This design was run with modified .lib files in place of the original ASAP7 PDK's. Gate delays, capacitances and power were changed (see the excerpt below), so these are not the results of the original ASAP7. The PDK's .lef, .gds and wire RC files are unchanged.

### src/rtl/ctrl_defs.sv
// rtl/ctrl_defs.sv - shared opcode/funct constants and control encodings
package ctrl_defs;

  localparam logic [5:0] OP_RTYPE = 6'h00;
  localparam logic [5:0] OP_J     = 6'h02;
  localparam logic [5:0] OP_BEQ   = 6'h04;
  localparam logic [5:0] OP_ADDI  = 6'h08;
  localparam logic [5:0] OP_LW    = 6'h23;
  localparam logic [5:0] OP_SW    = 6'h2B;

  localparam logic [5:0] FN_ADD = 6'h20;
  localparam logic [5:0] FN_SUB = 6'h22;
  localparam logic [5:0] FN_AND = 6'h24;
  localparam logic [5:0] FN_OR  = 6'h25;
  localparam logic [5:0] FN_NOR = 6'h27;
  localparam logic [5:0] FN_SLT = 6'h2A;

  typedef enum logic [2:0] {
    ALU_ZERO = 3'b000,
    ALU_ADD  = 3'b001,
    ALU_SUB  = 3'b010,
    ALU_AND  = 3'b011,
    ALU_OR   = 3'b100,
    ALU_NOR  = 3'b101,
    ALU_SLT  = 3'b110
  } alu_fun_t;

  typedef enum logic [1:0] {
    PC_PLUS4  = 2'b00,
    PC_BRANCH = 2'b01,
    PC_JUMP   = 2'b10
  } pc_src_t;

  typedef enum logic [2:0] {
    S_FETCH,
    S_DECODE,
    S_EXEC,
    S_MEM,
    S_WB,
    S_HALT
  } state_t;

endpackage

### src/rtl/alu_decoder.sv
// rtl/alu_decoder.sv - combinational {op,funct} to ALU controls and legality
module alu_decoder
  import ctrl_defs::*;
(
  input  logic [5:0] op,
  input  logic [5:0] funct,
  output logic [2:0] alu_fun,
  output logic       sel_alu,
  output logic       sel_reg,
  output logic       legal
);

  // Decode the instruction class; anything not listed stays illegal
  always_comb begin
    alu_fun = ALU_ZERO;
    sel_alu = 1'b0;
    sel_reg = 1'b0;
    legal   = 1'b0;
    case (op)
      OP_RTYPE: begin
        sel_reg = 1'b1;
        legal   = 1'b1;
        case (funct)
          FN_ADD:  alu_fun = ALU_ADD;
          FN_SUB:  alu_fun = ALU_SUB;
          FN_AND:  alu_fun = ALU_AND;
          FN_OR:   alu_fun = ALU_OR;
          FN_NOR:  alu_fun = ALU_NOR;
          FN_SLT:  alu_fun = ALU_SLT;
          default: legal   = 1'b0;
        endcase
      end
      OP_LW, OP_SW, OP_ADDI: begin
        alu_fun = ALU_ADD;
        sel_alu = 1'b1;
        legal   = 1'b1;
      end
      OP_BEQ: begin
        alu_fun = ALU_SUB;
        legal   = 1'b1;
      end
      OP_J: begin
        legal = 1'b1;
      end
      default: legal = 1'b0;
    endcase
  end

endmodule

### src/rtl/multicycle_control.sv
// rtl/multicycle_control.sv - multi-cycle FETCH/DECODE/EXEC/MEM/WB controller
module multicycle_control
  import ctrl_defs::*;
#(
  parameter int CNT_W = 32
) (
  input  logic             clk,
  input  logic             rst_n,
  input  logic [5:0]       opcode,
  input  logic [5:0]       funct,
  input  logic             zero,
  input  logic             mem_ready,
  output logic [2:0]       alu_fun,
  output logic             sel_alu,
  output logic             sel_reg,
  output logic             ir_write,
  output logic             pc_write,
  output logic [1:0]       pc_src,
  output logic             mem_req,
  output logic             mem_we,
  output logic             reg_write,
  output logic             mem_to_reg,
  output logic             illegal,
  output logic [CNT_W-1:0] retired
);

  localparam logic [CNT_W-1:0] CNT_ONE = {{(CNT_W-1){1'b0}}, 1'b1};

  state_t           state_q, state_d;
  logic [5:0]       op_q, op_d;
  logic [5:0]       funct_q, funct_d;
  logic [CNT_W-1:0] retired_q, retired_d;

  logic [2:0] dec_alu_fun;
  logic       dec_sel_alu;
  logic       dec_sel_reg;
  logic       dec_legal;

  alu_decoder u_alu_decoder (
    .op      (op_q),
    .funct   (funct_q),
    .alu_fun (dec_alu_fun),
    .sel_alu (dec_sel_alu),
    .sel_reg (dec_sel_reg),
    .legal   (dec_legal)
  );

  // State, latched instruction fields and retire counter
  always_ff @(posedge clk or negedge rst_n) begin
    if (!rst_n) begin
      state_q   <= S_FETCH;
      op_q      <= '0;
      funct_q   <= '0;
      retired_q <= '0;
    end else begin
      state_q   <= state_d;
      op_q      <= op_d;
      funct_q   <= funct_d;
      retired_q <= retired_d;
    end
  end

  // Next state and control outputs; outputs are forced low while reset is held
  always_comb begin
    state_d    = state_q;
    op_d       = op_q;
    funct_d    = funct_q;
    retired_d  = retired_q;
    alu_fun    = ALU_ZERO;
    sel_alu    = 1'b0;
    sel_reg    = 1'b0;
    ir_write   = 1'b0;
    pc_write   = 1'b0;
    pc_src     = PC_PLUS4;
    mem_req    = 1'b0;
    mem_we     = 1'b0;
    reg_write  = 1'b0;
    mem_to_reg = 1'b0;
    illegal    = 1'b0;
    case (state_q)
      S_FETCH: begin
        mem_req = 1'b1;
        if (mem_ready) begin
          ir_write = 1'b1;
          pc_write = 1'b1;
          op_d     = opcode;
          funct_d  = funct;
          state_d  = S_DECODE;
        end
      end
      S_DECODE: begin
        state_d = dec_legal ? S_EXEC : S_HALT;
      end
      S_EXEC: begin
        alu_fun = dec_alu_fun;
        sel_alu = dec_sel_alu;
        case (op_q)
          OP_BEQ: begin
            pc_src    = PC_BRANCH;
            pc_write  = zero;
            state_d   = S_FETCH;
            retired_d = retired_q + CNT_ONE;
          end
          OP_J: begin
            pc_src    = PC_JUMP;
            pc_write  = 1'b1;
            state_d   = S_FETCH;
            retired_d = retired_q + CNT_ONE;
          end
          OP_LW, OP_SW: state_d = S_MEM;
          default:      state_d = S_WB;
        endcase
      end
      S_MEM: begin
        mem_req = 1'b1;
        mem_we  = (op_q == OP_SW);
        if (mem_ready) begin
          if (op_q == OP_SW) begin
            state_d   = S_FETCH;
            retired_d = retired_q + CNT_ONE;
          end else begin
            state_d = S_WB;
          end
        end
      end
      S_WB: begin
        reg_write  = 1'b1;
        sel_reg    = dec_sel_reg;
        mem_to_reg = (op_q == OP_LW);
        state_d    = S_FETCH;
        retired_d  = retired_q + CNT_ONE;
      end
      S_HALT: begin
        illegal = 1'b1;
      end
      default: state_d = S_FETCH;
    endcase
    if (!rst_n) begin
      alu_fun    = ALU_ZERO;
      sel_alu    = 1'b0;
      sel_reg    = 1'b0;
      ir_write   = 1'b0;
      pc_write   = 1'b0;
      pc_src     = PC_PLUS4;
      mem_req    = 1'b0;
      mem_we     = 1'b0;
      reg_write  = 1'b0;
      mem_to_reg = 1'b0;
      illegal    = 1'b0;
    end
  end

  assign retired = retired_q;

endmodule
### config.mk
export PLATFORM = asap7
export DESIGN_NAME = multicycle_control
export DESIGN_NICKNAME = d
export VERILOG_FILES = /design/src/rtl/ctrl_defs.sv /design/src/rtl/alu_decoder.sv /design/src/rtl/multicycle_control.sv
export SDC_FILE = /design/constraint.sdc
export NUM_CORES = 1
export LEC_CHECK = 0
export ABC_AREA = 0
export BC_NLDM_LIB_FILES = /design/modified/asap7sc7p5t_AO_RVT_FF_nldm_211120.lib /design/modified/asap7sc7p5t_INVBUF_RVT_FF_nldm_220122.lib /design/modified/asap7sc7p5t_OA_RVT_FF_nldm_211120.lib /design/modified/asap7sc7p5t_SIMPLE_RVT_FF_nldm_211120.lib /design/modified/asap7sc7p5t_SEQ_RVT_FF_nldm_220123.lib
export CAP_MARGIN = 25
export CORE_ASPECT_RATIO = 1.25
export CORE_MARGIN = 1.2
export CORE_UTILIZATION = 35
export CORNER = BC
export DETAILED_ROUTE_END_ITERATION = 10
export DONT_BUFFER_PORTS = 1
export PLACE_DENSITY = 0.48
export RECOVER_POWER = 100
export SLEW_MARGIN = 20
export SYNTH_ARGS = -nofsm -noshare
export SYNTH_HDL_FRONTEND = slang
export SYNTH_HIERARCHICAL = 1
export SYNTH_MINIMUM_KEEP_SIZE = 0
export SYNTH_SLANG_ARGS = --single-unit
### constraint.sdc
# times in ps, capacitances in fF
create_clock -name clk -period 1000 [get_ports clk]
set_input_delay 200 -clock clk [delete_from_list [all_inputs] [get_ports clk]]
set_output_delay 200 -clock clk [all_outputs]
set_load 1 [all_outputs]
### asap7_excerpts/config.mk
# Excerpt of asap7/config.mk
# The design's config.mk overrides what is set with ?=.
export DONT_USE_CELLS          = *x1p*_ASAP7* *xp*_ASAP7*
export DONT_USE_CELLS          += SDF* ICG*
export PLACE_DENSITY ?= 0.60
export MIN_ROUTING_LAYER       ?= M2
export MIN_CLK_ROUTING_LAYER   ?= M4
export MAX_ROUTING_LAYER       ?= M7
### asap7_excerpts/tech.lef
# Excerpt of asap7/lef/asap7_tech_1x_201209.lef
LAYER M1
  TYPE ROUTING ;
  DIRECTION VERTICAL ;
  PITCH 0.036 ;
  WIDTH 0.018 ;
END M1
LAYER M2
  TYPE ROUTING ;
  DIRECTION HORIZONTAL ;
  WIDTH 0.018 ;
  PITCH 0.045 0.036 ;
END M2
LAYER M3
  TYPE ROUTING ;
  DIRECTION VERTICAL ;
  PITCH 0.036 ;
  WIDTH 0.018 ;
END M3
LAYER M4
  TYPE ROUTING ;
  DIRECTION HORIZONTAL ;
  PITCH 0.048 ;
  WIDTH 0.024 ;
END M4
LAYER M5
  TYPE ROUTING ;
  DIRECTION VERTICAL ;
  PITCH 0.048 ;
  WIDTH 0.024 ;
END M5
LAYER M6
  TYPE ROUTING ;
  DIRECTION HORIZONTAL ;
  PITCH 0.064 ;
  WIDTH 0.032 ;
END M6
LAYER M7
  TYPE ROUTING ;
  DIRECTION VERTICAL ;
  PITCH 0.064 ;
  WIDTH 0.032 ;
  TYPE ROUTING ;
  DIRECTION VERTICAL ;
END M7
# Excerpt of asap7/lef/asap7sc7p5t_28_R_1x_220121a.lef
SITE asap7sc7p5t
  CLASS CORE ;
  SIZE 0.054 BY 0.270 ;
END asap7sc7p5t
### asap7_excerpts/setRC.tcl
# Excerpt of asap7/setRC.tcl
# Resistance in kohm and capacitance in fF, per um of wire. Final timing uses extracted values instead.
set_layer_rc -layer M2 -resistance 4.62311E-02 -capacitance 1.84542E-01
set_layer_rc -layer M3 -resistance 3.63251E-02 -capacitance 1.53955E-01
set_layer_rc -layer M4 -resistance 2.03083E-02 -capacitance 1.89434E-01
set_layer_rc -layer M5 -resistance 1.93005E-02 -capacitance 1.71593E-01
set_layer_rc -layer M6 -resistance 1.18619E-02 -capacitance 1.76146E-01
set_layer_rc -layer M7 -resistance 1.25311E-02 -capacitance 1.47030E-01
set_wire_rc -signal -resistance 3.23151E-02 -capacitance 1.73323E-01
set_wire_rc -clock -resistance 5.13971E-02 -capacitance 1.44549E-01
### asap7_excerpts/modified/cells.lib
/* Modified .lib (not the original ASAP7 values) */
/* Excerpt of the modified library that the flow read. It holds, for a selection of cell families,
   the type with the most instances after synthesis of run 1. It also covers part of the worst setup
   path after layout of run 1. Delay tables are given for some arcs of that path, cut to the rows
   and columns near its slews and loads. Further tables are examples, with their first few index
   points only. Units and nominal conditions, the same in each file, are given once. Other cells,
   attributes and tables are omitted. */
/* /design/modified/asap7sc7p5t_AO_RVT_FF_nldm_211120.lib (modified) */
library (asap7sc7p5t_AO_RVT_FF_nldm_211120) {
  delay_model : table_lookup;
  capacitive_load_unit (1,ff);
  leakage_power_unit : "1pW";
  time_unit : "1ps";
  voltage_unit : "1V";
  input_threshold_pct_fall : 50;
  input_threshold_pct_rise : 50;
  nom_voltage : 0.77;
  output_threshold_pct_fall : 50;
  output_threshold_pct_rise : 50;
  slew_lower_threshold_pct_fall : 10;
  slew_lower_threshold_pct_rise : 10;
  slew_upper_threshold_pct_fall : 90;
  slew_upper_threshold_pct_rise : 90;
  lu_table_template (delay_template_7x7_x1) {
    variable_1 : input_net_transition;
    variable_2 : total_output_net_capacitance;
  }
  cell (AO21x1_ASAP7_75t_R) {
    area : 0.08748;
    leakage_power () {
      value : 104.979;
    }
    pin (Y) {
      direction : output;
      function : "(A1 * A2) + (B)";
      timing () {
        related_pin : "A1";
        timing_sense : positive_unate;
        timing_type : combinational;
        cell_rise (delay_template_7x7_x1) {
          index_1 ("5, 10, 20");
          index_2 ("0.72, 1.44, 2.88");
          values ( \
            "17.3508, 20.5516, 26.2848", \
            "18.5862, 21.7923, 27.5178", \
            "20.6317, 23.8964, 29.6829" \
          );
        }
      }
    }
    pin (A1) {
      direction : input;
      capacitance : 0.669609;
    }
    pin (A2) {
      direction : input;
      capacitance : 0.684907;
    }
    pin (B) {
      direction : input;
      capacitance : 0.68522;
    }
  }
}
/* /design/modified/asap7sc7p5t_INVBUF_RVT_FF_nldm_220122.lib (modified) */
library (asap7sc7p5t_INVBUF_RVT_FF_nldm_211120) {
  lu_table_template (delay_template_7x7_x1) {
    variable_1 : input_net_transition;
    variable_2 : total_output_net_capacitance;
  }
  power_lut_template (power_template_7x7_x1) {
    variable_1 : input_transition_time;
    variable_2 : total_output_net_capacitance;
  }
  cell (BUFx2_ASAP7_75t_R) {
    area : 0.0729;
    leakage_power () {
      value : 104.374;
    }
    pin (Y) {
      direction : output;
      function : "A";
      timing () {
        related_pin : "A";
        timing_sense : positive_unate;
        timing_type : combinational;
        cell_rise (delay_template_7x7_x1) {
          index_1 ("5, 10, 20");
          index_2 ("1.44, 2.88, 5.76");
          values ( \
            "14.6296, 17.2662, 21.9415", \
            "16.3875, 19.0174, 23.6955", \
            "19.5028, 22.1162, 26.7825" \
          );
        }
      }
    }
    pin (A) {
      direction : input;
      capacitance : 0.611665;
    }
  }
  cell (INVx1_ASAP7_75t_R) {
    area : 0.04374;
    leakage_power () {
      value : 71.7556;
    }
    pin (Y) {
      direction : output;
      function : "!A";
      timing () {
        related_pin : "A";
        timing_sense : negative_unate;
        timing_type : combinational;
        cell_fall (delay_template_7x7_x1) {
          index_1 ("80, 160");
          index_2 ("1.44, 2.88");
          values ( \
            "22.1435, 32.1881", \
            "27.6106, 41.0883" \
          );
        }
      }
      internal_power () {
        related_pin : "A";
        rise_power (power_template_7x7_x1) {
          index_1 ("5, 10");
          index_2 ("0.72, 1.44");
          values ( \
            "0.106158, 0.109332", \
            "0.102211, 0.104122" \
          );
        }
      }
    }
    pin (A) {
      direction : input;
      capacitance : 0.533298;
    }
  }
}
/* /design/modified/asap7sc7p5t_OA_RVT_FF_nldm_211120.lib (modified) */
library (asap7sc7p5t_OA_RVT_FF_nldm_211120) {
  lu_table_template (delay_template_7x7_x1) {
    variable_1 : input_net_transition;
    variable_2 : total_output_net_capacitance;
  }
  cell (OAI21x1_ASAP7_75t_R) {
    area : 0.11664;
    leakage_power () {
      value : 185.896;
    }
    pin (Y) {
      direction : output;
      function : "(!A1 * !A2) + (!B)";
      timing () {
        related_pin : "A1";
        timing_sense : negative_unate;
        timing_type : combinational;
        cell_rise (delay_template_7x7_x1) {
          index_1 ("5, 10");
          index_2 ("0.72, 1.44, 2.88");
          values ( \
            "9.98757, 12.4975, 17.3536", \
            "11.9597, 14.4302, 19.3011" \
          );
        }
      }
    }
    pin (A1) {
      direction : input;
      capacitance : 0.917015;
    }
    pin (A2) {
      direction : input;
      capacitance : 0.798401;
    }
    pin (B) {
      direction : input;
      capacitance : 1.02038;
    }
  }
}
/* /design/modified/asap7sc7p5t_SIMPLE_RVT_FF_nldm_211120.lib (modified) */
library (asap7sc7p5t_SIMPLE_RVT_FF_nldm_250407) {
  lu_table_template (delay_template_7x7) {
    variable_1 : input_net_transition;
    variable_2 : total_output_net_capacitance;
  }
  power_lut_template (power_template_7x7) {
    variable_1 : input_transition_time;
    variable_2 : total_output_net_capacitance;
  }
  cell (AND2x2_ASAP7_75t_R) {
    area : 0.08748;
    pin (Y) {
      direction : output;
      function : "(A * B)";
      timing () {
        related_pin : "A";
        timing_sense : positive_unate;
        timing_type : combinational;
        cell_rise (delay_template_7x7) {
          index_1 ("20, 40, 80");
          index_2 ("1.44, 2.88");
          values ( \
            "31.2923, 35.8303", \
            "35.8132, 40.4408", \
            "41.9128, 46.6902" \
          );
        }
      }
    }
    pin (A) {
      direction : input;
      capacitance : 0.503319;
    }
    pin (B) {
      direction : input;
      capacitance : 0.51354;
    }
  }
  cell (AND3x1_ASAP7_75t_R) {
    area : 0.08748;
    cell_leakage_power : 137.347;
    leakage_power () {
      value : 137.347;
    }
    pin (Y) {
      direction : output;
      function : "(A * B * C)";
    }
    pin (A) {
      direction : input;
      capacitance : 0.581457;
    }
    pin (B) {
      direction : input;
      capacitance : 0.545078;
    }
    pin (C) {
      direction : input;
      capacitance : 0.574421;
    }
  }
  cell (NAND2x1_ASAP7_75t_R) {
    area : 0.08748;
    cell_leakage_power : 174.524;
    leakage_power () {
      value : 174.524;
    }
    pin (Y) {
      direction : output;
      function : "(!A) + (!B)";
      timing () {
        related_pin : "B";
        timing_sense : negative_unate;
        timing_type : combinational;
        cell_rise (delay_template_7x7) {
          index_1 ("20, 40");
          index_2 ("0.72, 1.44, 2.88");
          values ( \
            "15.4711, 19.7736, 26.5878", \
            "20.5277, 26.1646, 35.1103" \
          );
        }
      }
    }
    pin (A) {
      direction : input;
      capacitance : 0.895553;
    }
    pin (B) {
      direction : input;
      capacitance : 0.896856;
    }
  }
  cell (NOR2x1_ASAP7_75t_R) {
    area : 0.08748;
    cell_leakage_power : 78.9014;
    leakage_power () {
      value : 78.9014;
    }
    pin (Y) {
      direction : output;
      function : "(!A * !B)";
      timing () {
        related_pin : "A";
        timing_sense : negative_unate;
        timing_type : combinational;
        cell_rise (delay_template_7x7) {
          index_1 ("5, 10");
          index_2 ("0.72, 1.44, 2.88");
          values ( \
            "9.40427, 12.0226, 17.1436", \
            "11.0935, 13.7954, 18.942" \
          );
        }
      }
    }
    pin (A) {
      direction : input;
      capacitance : 1.02407;
    }
    pin (B) {
      direction : input;
      capacitance : 1.03794;
    }
  }
  cell (OR2x2_ASAP7_75t_R) {
    area : 0.08748;
    pin (Y) {
      direction : output;
      function : "(A) + (B)";
      timing () {
        related_pin : "B";
        timing_sense : positive_unate;
        timing_type : combinational;
        cell_fall (delay_template_7x7) {
          index_1 ("20, 40");
          index_2 ("1.44, 2.88, 5.76");
          values ( \
            "41.9047, 46.8293, 55.1294", \
            "51.2187, 56.3229, 64.7753" \
          );
        }
      }
    }
    pin (A) {
      direction : input;
      capacitance : 0.597084;
    }
    pin (B) {
      direction : input;
      capacitance : 0.594924;
    }
  }
  cell (OR4x1_ASAP7_75t_R) {
    area : 0.10206;
    cell_leakage_power : 127.02;
    leakage_power () {
      value : 127.02;
    }
    pin (Y) {
      direction : output;
      function : "(A) + (B) + (C) + (D)";
    }
    pin (A) {
      direction : input;
      capacitance : 0.683207;
    }
    pin (B) {
      direction : input;
      capacitance : 0.638191;
    }
    pin (C) {
      direction : input;
      capacitance : 0.636827;
    }
    pin (D) {
      direction : input;
      capacitance : 0.655661;
    }
  }
  cell (OR5x1_ASAP7_75t_R) {
    area : 0.11664;
    pin (Y) {
      direction : output;
      function : "(A) + (B) + (C) + (D) + (E)";
      timing () {
        related_pin : "C";
        timing_sense : positive_unate;
        timing_type : combinational;
        cell_fall (delay_template_7x7) {
          index_1 ("20, 40, 80");
          index_2 ("0.72, 1.44");
          values ( \
            "65.5977, 72.0122", \
            "72.1958, 78.7202", \
            "82.1564, 88.8325" \
          );
        }
      }
    }
    pin (A) {
      direction : input;
      capacitance : 0.590034;
    }
    pin (B) {
      direction : input;
      capacitance : 0.543377;
    }
    pin (C) {
      direction : input;
      capacitance : 0.541293;
    }
    pin (D) {
      direction : input;
      capacitance : 0.541715;
    }
    pin (E) {
      direction : input;
      capacitance : 0.584115;
    }
  }
  cell (TIEHIx1_ASAP7_75t_R) {
    area : 0.04374;
    cell_leakage_power : 1.17619;
    leakage_power () {
      value : 1.17619;
    }
    pin (H) {
      direction : output;
      function : "1";
    }
  }
  cell (XNOR2x2_ASAP7_75t_R) {
    area : 0.16038;
    cell_leakage_power : 268.595;
    leakage_power () {
      value : 268.595;
    }
    pin (Y) {
      direction : output;
      function : "(A * B) + (!A * !B)";
      timing () {
        related_pin : "A";
        timing_sense : non_unate;
        timing_type : combinational;
        cell_rise (delay_template_7x7) {
          index_1 ("5, 10");
          index_2 ("1.44, 2.88, 5.76");
          values ( \
            "25.5044, 28.2933, 33.3004", \
            "26.9256, 29.7211, 34.7231" \
          );
        }
      }
      internal_power () {
        related_pin : "B";
        rise_power (power_template_7x7) {
          index_1 ("5, 10");
          index_2 ("1.44, 2.88");
          values ( \
            "1.53751, 1.56178", \
            "1.52282, 1.54564" \
          );
        }
      }
    }
    pin (A) {
      direction : input;
      capacitance : 1.09306;
    }
    pin (B) {
      direction : input;
      capacitance : 1.02448;
    }
  }
}
/* /design/modified/asap7sc7p5t_SEQ_RVT_FF_nldm_220123.lib (modified) */
library (asap7sc7p5t_SEQ_RVT_FF_nldm_220123) {
  lu_table_template (delay_template_7x7) {
    variable_1 : input_net_transition;
    variable_2 : total_output_net_capacitance;
  }
  power_lut_template (passive_power_template_7x1) {
    variable_1 : input_transition_time;
  }
  cell (DFFASRHQNx1_ASAP7_75t_R) {
    area : 0.37908;
    leakage_power () {
      value : 312.7;
    }
    pin (QN) {
      direction : output;
      function : "IQN";
      timing () {
        related_pin : "CLK";
        timing_sense : non_unate;
        timing_type : rising_edge;
        cell_rise (delay_template_7x7) {
          index_1 ("10, 20, 40, 80");
          index_2 ("5.76, 11.52");
          values ( \
            "103.517, 133.217", \
            "108.396, 138.085", \
            "115.466, 145.143", \
            "124.719, 154.412" \
          );
        }
      }
    }
    pin (CLK) {
      direction : input;
      capacitance : 0.432711;
      internal_power () {
        when : "(!D * !RESETN * !SETN * !QN)";
        rise_power (passive_power_template_7x1) {
          index_1 ("5, 10");
          values ( \
            "0.31443, 0.30988" \
          );
        }
      }
    }
    pin (D) {
      direction : input;
      capacitance : 0.536149;
    }
    pin (RESETN) {
      direction : input;
      capacitance : 0.690502;
    }
    pin (SETN) {
      direction : input;
      capacitance : 1.00144;
    }
    ff (IQN,IQNN) {
      clear : "!SETN";
      clocked_on : "CLK";
      next_state : "!D";
      preset : "!RESETN";
    }
  }
}
The following results are with the modified .lib, not the original.
**Word-level counts from Yosys, hierarchy flattened**

Index checks and enable logic that the tools add are counted.

- Output and inout port bits: 46
- Logic and storage cells: 79
- Latch bits: 0
- Bits of input ports: 16
- Memories: 0
- Memory bits (writable): 0
- Memory bits (read-only): 0
- Register bits after elaboration: 47

- $add $sub $neg: 1
- Equality and inequality tests: 20
- Order comparisons: 0
- Bitwise gates (word level): 1
- Multiply operators: 0
- Muxes and demuxes: 41
- Shift-type cells: 0
- Reductions and logical operators: 12
- Divide/modulo/power cells: 0

Operator list:

| kind | count |
|---|---|
| 2-to-1 mux 32 bit | 3 |
| one-hot mux 32 bit (3 select lines) | 1 |
| equality test 6 bit (second input constant) | 8 |
| adder 32 x 1 -> 32 bit (second input constant) | 1 |
| 2-to-1 mux 1 bit | 21 |
| 2-to-1 mux 3 bit | 6 |
| one-hot mux 3 bit (6 select lines) | 1 |
| one-hot mux 3 bit (5 select lines) | 1 |
| one-hot mux 3 bit (3 select lines) | 1 |
| inequality test 2 bit (second input constant) | 4 |
| equality test 3 x 2 -> 1 bit (second input constant) | 2 |
| equality test 3 bit (second input constant) | 2 |
| equality test 6 x 2 -> 1 bit (second input constant) | 1 |
| equality test 6 x 3 -> 1 bit (second input constant) | 1 |
| equality test 6 x 4 -> 1 bit (second input constant) | 1 |
| logical NOT 6 bit | 1 |
| one-hot mux 1 bit (2 select lines) | 3 |
| one-hot mux 3 bit (2 select lines) | 1 |
| OR reduction 2 bit | 3 |
| OR reduction 6 bit | 1 |
| OR reduction 5 bit | 1 |
| 2-to-1 mux 2 bit | 2 |
| one-hot mux 2 bit (2 select lines) | 1 |
| AND reduction 4 bit | 1 |
| 7 further kinds | 7 |

**Logic depth before layout (Yosys ltp)**

Gate-level depths: netlist of run 1.

- Depth in word-level cells: 6
- Mapped depth: 9
- Depth with buffers taken out: 8

**By module**

The synthesis of run 1 kept the hierarchy.

Modules (own cells, without submodules):

| module | sequential area each (um^2) | times used | area each (um^2) | cells each |
|---|---|---|---|---|
| multicycle_control | 17.817 | 1 | 40.314 | 288 |
| alu_decoder | 0.000 | 1 | 3.135 | 34 |

**Worst setup path after synthesis of run 1**

OpenSTA, ideal clock, no wires.

- Path kind: input to output
- Start: in mem_ready
- End: out pc_write
- Stages on the path: 4
- Data required time: 800.0 ps
- Buffers on the path: 1
- Arrival time: 356.8 ps
- Path slack: 443.2 ps
- Cells stage by stage: AND3x1 > AND2x2 > BUFx2 > AO221x1

- Word-level cells in the longest chain between the ends: 3

Ends and longest elaborated chain:

| element | line | RTL |
|---|---|---|
| start: declaration | multicycle_control.sv:12 | `input logic mem_ready,` |
| 2-to-1 mux 1 bit | multicycle_control.sv:83 | `if (mem_ready) begin` |
| one-hot mux 1 bit (2 select lines) | multicycle_control.sv:80 | `case (state_q)` |
| 2-to-1 mux 1 bit | multicycle_control.sv:138 | `if (!rst_n) begin` |
| end: declaration | multicycle_control.sv:17 | `output logic pc_write,` |

Every way passes these cells.

**Worst setup path in the final report of run 1**

- Start: reg op_q[4]
- End: out alu_fun[0]

- Word-level cells in the longest chain between the ends: 5
- Elaborated cells on any way between the ends: 9
- Classes of those cells: eq/ne (4); mux (3); reduce/logical (2)

Ends and longest elaborated chain:

| element | line | RTL |
|---|---|---|
| start: declaration | multicycle_control.sv:30 | `logic [5:0] op_q, op_d;` |
| start signal: assignment | multicycle_control.sv:57 | `op_q <= op_d;` |
| equality test 6 bit / equality test 6 x 4 -> 1 bit (equally long branches) | alu_decoder.sv:19 | `case (op)` |
| OR reduction 3 bit | - |  |
| one-hot mux 3 bit (3 select lines) (*) | alu_decoder.sv:19 |  |
| via dec_alu_fun[0] | multicycle_control.sv:34 | `logic [2:0] dec_alu_fun;` |
| 2-to-1 mux 3 bit (*) | multicycle_control.sv:80 |  |
| 2-to-1 mux 3 bit (*) | multicycle_control.sv:138 |  |
| end: declaration | multicycle_control.sv:13 | `output logic [2:0] alu_fun,` |

Mark *: on every way through the listed nets, which the timed path passes. The rest lies on a longest branch.

**The excerpt's cells in the synthesized netlist of run 1**

Instances and area:

| library cell | count | total area (um^2) |
|---|---|---|
| INVx1 | 62 | 2.712 |
| DFFASRHQNx1 | 47 | 17.817 |
| XNOR2x2 | 32 | 5.132 |
| NOR2x1 | 26 | 2.274 |
| AND3x1 | 23 | 2.012 |
| AO21x1 | 17 | 1.487 |
| BUFx2 | 13 | 0.948 |
| OR4x1 | 11 | 1.123 |
| AND2x2 | 11 | 0.962 |
| NAND2x1 | 8 | 0.700 |
| OAI21x1 | 5 | 0.583 |
| OR2x2 | 5 | 0.437 |
| OR5x1 | 4 | 0.467 |
| TIEHIx1 | 1 | 0.044 |
| types not in the excerpt (15) | 57 | 6.751 |
| all cells | 322 | 43.448 |

**Worst setup path after layout of run 1, arc by arc**

Extracted parasitics: loads include the wires, and delays are computed at the effective capacitance, not at the whole load.

- Path kind: register to output
- Launch clock arrival: 48.8 ps

Arc by arc:

| library cell | pins | transitions | input wire delay (ps) | input slew (ps) | fanout | output load (fF) | arc delay (ps) |
|---|---|---|---|---|---|---|---|
| DFFASRHQNx1 | CLK -> QN | rise -> rise | 0.0 | 21.6 | 9 | 7.02 | 115.1 |
| INVx1 | A -> Y | rise -> fall | 0.4 | 94.3 | 4 | 2.55 | 31.3 |
| OR5x1 | C -> Y | fall -> fall | 0.1 | 42.2 | 2 | 1.35 | 78.4 |
| OR2x2 | B -> Y | fall -> fall | 0.1 | 31.2 | 3 | 2.20 | 49.7 |
| OR5x1 | B -> Y | fall -> fall | 0.1 | 22.1 | 1 | 0.94 | 64.7 |
| NAND2x1 | B -> Y | fall -> rise | 0.0 | 25.5 | 1 | 0.57 | 15.9 |
| AND2x2 | A -> Y | rise -> rise | 0.0 | 21.1 | 1 | 1.15 | 30.6 |

- Arrival time: 435.5 ps
- Data required time: 800.0 ps
- Path slack: 364.5 ps

The following results are with the modified .lib, not the original.
==> results of run 1 <==
## stage by stage
stage,area [um^2],total power [mW]
CTS,48.04,0.2514
global route,48.04,0.2622
global placement,47.14,0.2078
finish,48.04,0.2499
detailed placement,47.14,0.2077
floorplan,45.46,0.2017
## placed cells by master (no fill, tap or decap), types with 2 or more instances in the layout
cell and instances:
OA21x2 3, OR4x1 11, AND3x1 23, NOR3x1 2, AND5x1 15, INVx1 62
AND4x1 17, XNOR2x1 2, NAND2x1 8, OAI21x1 5, OR3x1 9, OR5x1 4
OR2x2 5, AO21x1 17, XNOR2x2 32, BUFx4 5, AND2x2 11, DFFASRHQNx1 47
TIEHIx1 47, NOR2x1 26
## cell usage after synthesis
cell and count:
INVx1 62, OAI21x1 5, AOI211x1 1, OA21x2 3
AO21x1 17, NAND2x1 8, TIEHIx1 1, XOR2x2 1
BUFx2 13, AO32x1 1, DFFASRHQNx1 47, AND3x1 23
AND5x1 15, NOR2x1 26, AO31x2 1, AO221x1 1
XNOR2x2 32, OR2x2 5, AND4x1 17, OR3x1 9
OR5x1 4, AND2x2 11, OA33x2 1, AOI21x1 1
NOR3x1 2, XNOR2x1 2, NOR3x2 1, OR4x1 11
OA211x2 1
## worst max path at each step
stage / from / endpoint / slack, ps
final: op_q[4] / alu_fun[0] / 364
after global routing: op_q[4] / alu_fun[0] / 346
after CTS: op_q[4] / alu_fun[0] / 362
after detailed placement: mem_ready / pc_write / 414
after global placement: mem_ready / pc_write / 415
after floorplan: mem_ready / pc_write / 443
## cells by family after synthesis
| logic type | after synthesis |
|---|---|
| DFF | 47 |
| and+or+nand+nor | 132 |
| AOI/OAI and AO/OA | 32 |
| buffers and inverters | 75 |
| other | 1 |
| xor gates and xnor gates | 35 |
## routing by layer
metal / track usage (%) / vias up / routed length [um]
M7: 0 / - / 0
M6: 0 / 0 / 0
M5: 2.334 / 2 / 43
M4: 2.364 / 37 / 78
M3: 12.35 / 134 / 452
M2: 12.03 / 1633 / 329
M1: - / 1109 / -
## worst max-delay path, stage by stage (launching register included)
cell	delay (ps)
DFFASRHQNx1	115
INVx1	31
OR5x1	78
OR2x2	50
OR5x1	65
NAND2x1	16
AND2x2	31
## sequential cells by signal, summed over array words and instances, names as in the netlist
name     flops
funct_q      6
state_q      3
retired     32
op_q         6
## final cells by class
| class | instances | share of cell area, % |
|---|---|---|
| Multi-Input combinational cell | 199 | 45.64 |
| Tap cell | 90 | 5.463 |
| Clock buffer | 7 | 1.730 |
| Clock inverter | 1 | 0.1517 |
| Sequential cell | 47 | 37.09 |
| Inverter | 62 | 5.645 |
| Tie cell | 47 | 4.279 |
## power groups by stage
| stage | logic [mW] | registers (mW) | clock network [mW] |
|---|---|---|---|
| finish | 0.115 | 0.0904 | 0.0441 |
| global route | 0.122 | 0.0925 | 0.0474 |
| CTS | 0.116 | 0.0907 | 0.0451 |
| detailed placement | 0.115 | 0.0924 | 0 |
| global placement | 0.115 | 0.0925 | 0 |
| floorplan | 0.120 | 0.0820 | 0 |
==> out/metrics.yaml, run 1 <==
status: "finished clean"
dp_hpwl_um: 663.6
r2r_setup_slack_ps: 528
clock_sinks: 47
critical_path_class: "reg2out"
grt_overflow: 0
synth_top_area_cell: "DFFASRHQNx1"
fin_tns_setup_ps: 0
cp-start-kind: "flip-flop"
grt_pass1_vias: 2864
synth_comb_area_leader: "simple AND/OR/NAND/NOR gates"
synth_cell_types: 29
drt_iter0_markers: 40
intPower_uw: 143.0
die-area_um2: 183.7
synthToLayoutAreaGrowth_pct: 10.57
clock_latency_ps: 50
worstReg2RegStart: "state_q[0]"
synth_compound_area_share_pct: 7.886
cts.repair.resized: 0
clock_tree.buffer_depth: 2
avgSynthCellArea_um2: 0.1349
io_pins: 62
ctsHtreeMaxLevel: 2
fp.dieH_um: 14.86
drv_slew: 0
yosys_register_bits: 47
period_share_pct: 63.55
drive_above_1_share_pct: 17.63
worst_slew_pin_slew_ps: 216.3
required_ps: 800
p_per_area_mw_per_mm2: 5202
period_needed_ps: 635.5
min_to: "retired[31]"
clockRootBuffer: "BUFx4"
slew_headroom_pct: 32.40
swShare_pct: 42.78
grt_setup_unrepaired: "false"
finalNonFillerCells: 453
synthXorXnorAreaFrac_pct: 12.99
seq_area_um2: 17.82
fmax_mhz: 1574
vias: 2915
netlist.area_leader.share_pct: 41.01
fill_cells: 639
multi_input_area_um2: 21.93
dp_worst_setup_slack_ps: 414.1
seq_area_frac_synth_pct: 41.01
place.port_buffers: 0
drc: 0
fin_util_pct: 40.01
vias_per_cell: 6.435
min_from: "retired[31]"
netlist_instances: 322
setup_viol: 0
min_path_type: "reg2reg"
gp_congestion: 0.5066
avgRoutedWirePerCell_um: 1.996
core_area_um2: 120.1
antenna_cells: 0
cts_made_buffers: 5
syn-cell-area_um2: 43.45
cts_tree: "built"
drt-total-wl_um: 904
grt_max_degree: 55
nets: 378
ctsHoldBuffers: 0
maxCapViolCount: 0
whs_ps: 71.54
path_clk_slew_ps: 22
synthAdderAreaFrac_pct: 0
comb_power_share_pct: 46.2
power_frac_clock_pct: 17.7
synth_simple_gate_area_share_pct: 29.60
p_leak_nw: 39.13
die_width_um: 12.37
fp-row-count: 45
critPathMaxFanout: 9
yosys-top-cells-area: "DFFASRHQNx1 (41%), XNOR2x2 (12%), INVx1 (6.2%)"
drt-pass1-iter-count: 2
rr_worst_depth: 5
cts_setup_buffers: 0
cp.arrival_ps: 436
p_switching_uw: 106.9
crit_path_end_kind: "output pin"
antenna_left: 0
fin_skew_ps: 3.197
ir_drop_mv: 1.783
dp.cells: 445
grt_pass1_wl_mm: 1.406
hold_path_depth: 1
final.setup.worst_slack_ps: 364.5
finalHoldViolCount: 0
grt_usage_pct: 5.972
yosysWarnings: 33
worst_r2r_endpoint: "retired[17]"
start_util_pct: 36.19
seq_power_share_pct: 36.2
(Power assumes the default switching activity.)
==> inputs of run 2 (changes only) <==
==> constraint.sdc (replaced) <==
# times in ps, capacitances in fF
create_clock -name clk -period 650 [get_ports clk]
set_input_delay 130 -clock clk [delete_from_list [all_inputs] [get_ports clk]]
set_output_delay 130 -clock clk [all_outputs]
set_load 1 [all_outputs]
The following results are with the modified .lib, not the original.
==> out/metrics.yaml, run 2 (synthesis results as in run 1) <==
period_needed_ps: 564.2
p_leak_nw: 38.91  # -0.56%
start_util_pct: 36.19  # unchanged
cts_made_buffers: 5  # unchanged
min_path_type: "in2async"
dp_hpwl_um: 650.8  # -1.9%
grt_pass1_wl_mm: 1.388  # -1.3%
m3_usage_pct: 11.85  # -0.50 points
die-area_um2: 183.7  # unchanged
vias: 2917  # +0.069%
fin_skew_ps: 3.186  # -0.01110 ps
p_per_area_mw_per_mm2: 7831  # +51%
grt_usage_pct: 5.851  # -0.12 points
status: "finished clean"
die_width_um: 12.37  # unchanged
grt_overflow: 0  # unchanged
power_frac_clock_pct: 15.8  # -1.9 points
comb_power_share_pct: 47.0  # +0.8 points
cts_setup_buffers: 0  # unchanged
gp_congestion: 0.5091  # +0.49%
drt-pass1-iter-count: 2  # unchanged
cp.arrival_ps: 434  # about the same
clock_tree.buffer_depth: 2  # unchanged
mostFrequentLayoutCell: "INVx1"
intPower_uw: 212.5  # +49%
swShare_pct: 43.32  # +0.54 points
vias_per_cell: 6.439  # about the same
clockRootBuffer: "BUFx4"
worst_slew_pin_slew_ps: 206.8  # -9.501 ps
io_pins: 62  # unchanged
drt-total-wl_um: 888  # -1.8%
cts.repair.resized: 0  # unchanged
fp.dieH_um: 14.86  # unchanged
crit_path_end_kind: "output pin"
ctsHtreeMaxLevel: 2  # unchanged
critical_path_class: "reg2out"
antenna_cells: 0  # unchanged
largest_reg_flops: 32  # unchanged
cts_tree: "built"
required_ps: 520  # -280 ps
final.setup.worst_slack_ps: 85.80  # -278.7 ps
drc: 0  # unchanged
slew_headroom_pct: 35.37  # +3.0 points
core_area_um2: 120.1  # unchanged
synthToLayoutAreaGrowth_pct: 10.20
avgRoutedWirePerCell_um: 1.960  # -1.8%
path_clk_slew_ps: 20  # about the same
clock_latency_ps: 49  # about the same
ir_drop_mv: 2.194  # +23%
grt_pass1_vias: 2678  # -6.5%
maxCapViolCount: 0  # unchanged
p_switching_uw: 162.4  # +52%
setup_viol: 0  # unchanged
antenna_left: 0  # unchanged
fin_tns_setup_ps: 0  # unchanged
place_area_um2: 47.14  # unchanged
fmax_mhz: 1772
grtUsagem2_pct: 12.23  # +0.19 points
seq_power_share_pct: 37.2  # +1.0 points
grt_setup_unrepaired: "false"
cp-start-kind: "flip-flop"
drv_slew: 0  # unchanged
period_share_pct: 86.80
postLayoutCellArea_um2: 47.88  # -0.33%
m4_usage_pct: 2.386  # +0.022 points
place.port_buffers: 0  # unchanged
grt_max_degree: 55  # unchanged
final_cell_mix: "INVx1 (64), DFFASRHQNx1 (47), TIEHIx1 (47)"
dp_worst_setup_slack_ps: 143.3  # -270.8 ps
finalHoldViolCount: 0  # unchanged
drt_iter0_markers: 75  # +88%
fp-row-count: 45  # unchanged
critPathMaxFanout: 9  # unchanged
drive_above_1_share_pct: 17.08  # -0.55 points
nets: 378  # unchanged
ctsHoldBuffers: 0  # unchanged
top_usage_layer: "M2"
clock_sinks: 47  # unchanged
run 2: layout make-up:
class	count	area (um^2)
Fill cell	647	72.19
Tap cell	90	2.624
Tie cell	47	2.056
Clock inverter	2	0.08748
Inverter	62	2.712
Multi-Input combinational cell	199	21.93
Clock buffer	6	0.6561
Sequential cell	47	17.82
run 2: final timing paths:
path,slack [ps],cells past startpoint,from,endpoint
setup / recovery,86,6,op_q[4],alu_fun[0]
hold / removal,42,0,rst_n,funct_q[0]
setup reg to reg,187,5,state_q[0],retired[7]
hold reg to reg,71,1,retired[31],retired[31]
max in group asynchronous,581,0,rst_n,retired[5]
min in group clk,71,1,retired[31],retired[31]
run 2: power groups by stage:
stage                     combinational [mW]  clock, mW  sequential, mW
after floorplan                        0.184          0           0.126
after global placement                 0.177          0           0.142
after detailed placement               0.177          0           0.142
after CTS                              0.178     0.0612           0.140
after global routing                   0.187     0.0641           0.142
final                                  0.176     0.0593           0.139
run 2: metrics by stage:
step / total power, mW / utilization [%] / hold slack (ps) / std cells
after floorplan: 0.3103 / - / 65.21 / 368
after global placement: 0.3192 / 39.26 / 72.10 / 445
after detailed placement: 0.3193 / 39.26 / 71.37 / 445
after CTS: 0.3786 / 39.88 / 39.83 / 453
after global routing: 0.3931 / 39.88 / 37.49 / 453
final: 0.3750 / 39.88 / 42.39 / 453
run 2: critical path: stages, from the launching register on:
cell         delay, ps
DFFASRHQNx1        115
INVx1               32
OR5x1               77
OR2x2               49
OR5x1               65
NAND2x1             16
AND2x2              30
run 2: per-layer routing:
metal	vias up	wire length [um]
M3	141	439
M7	-	0
M5	2	39
M6	0	0
M1	1111	-
M2	1630	328
M4	33	81
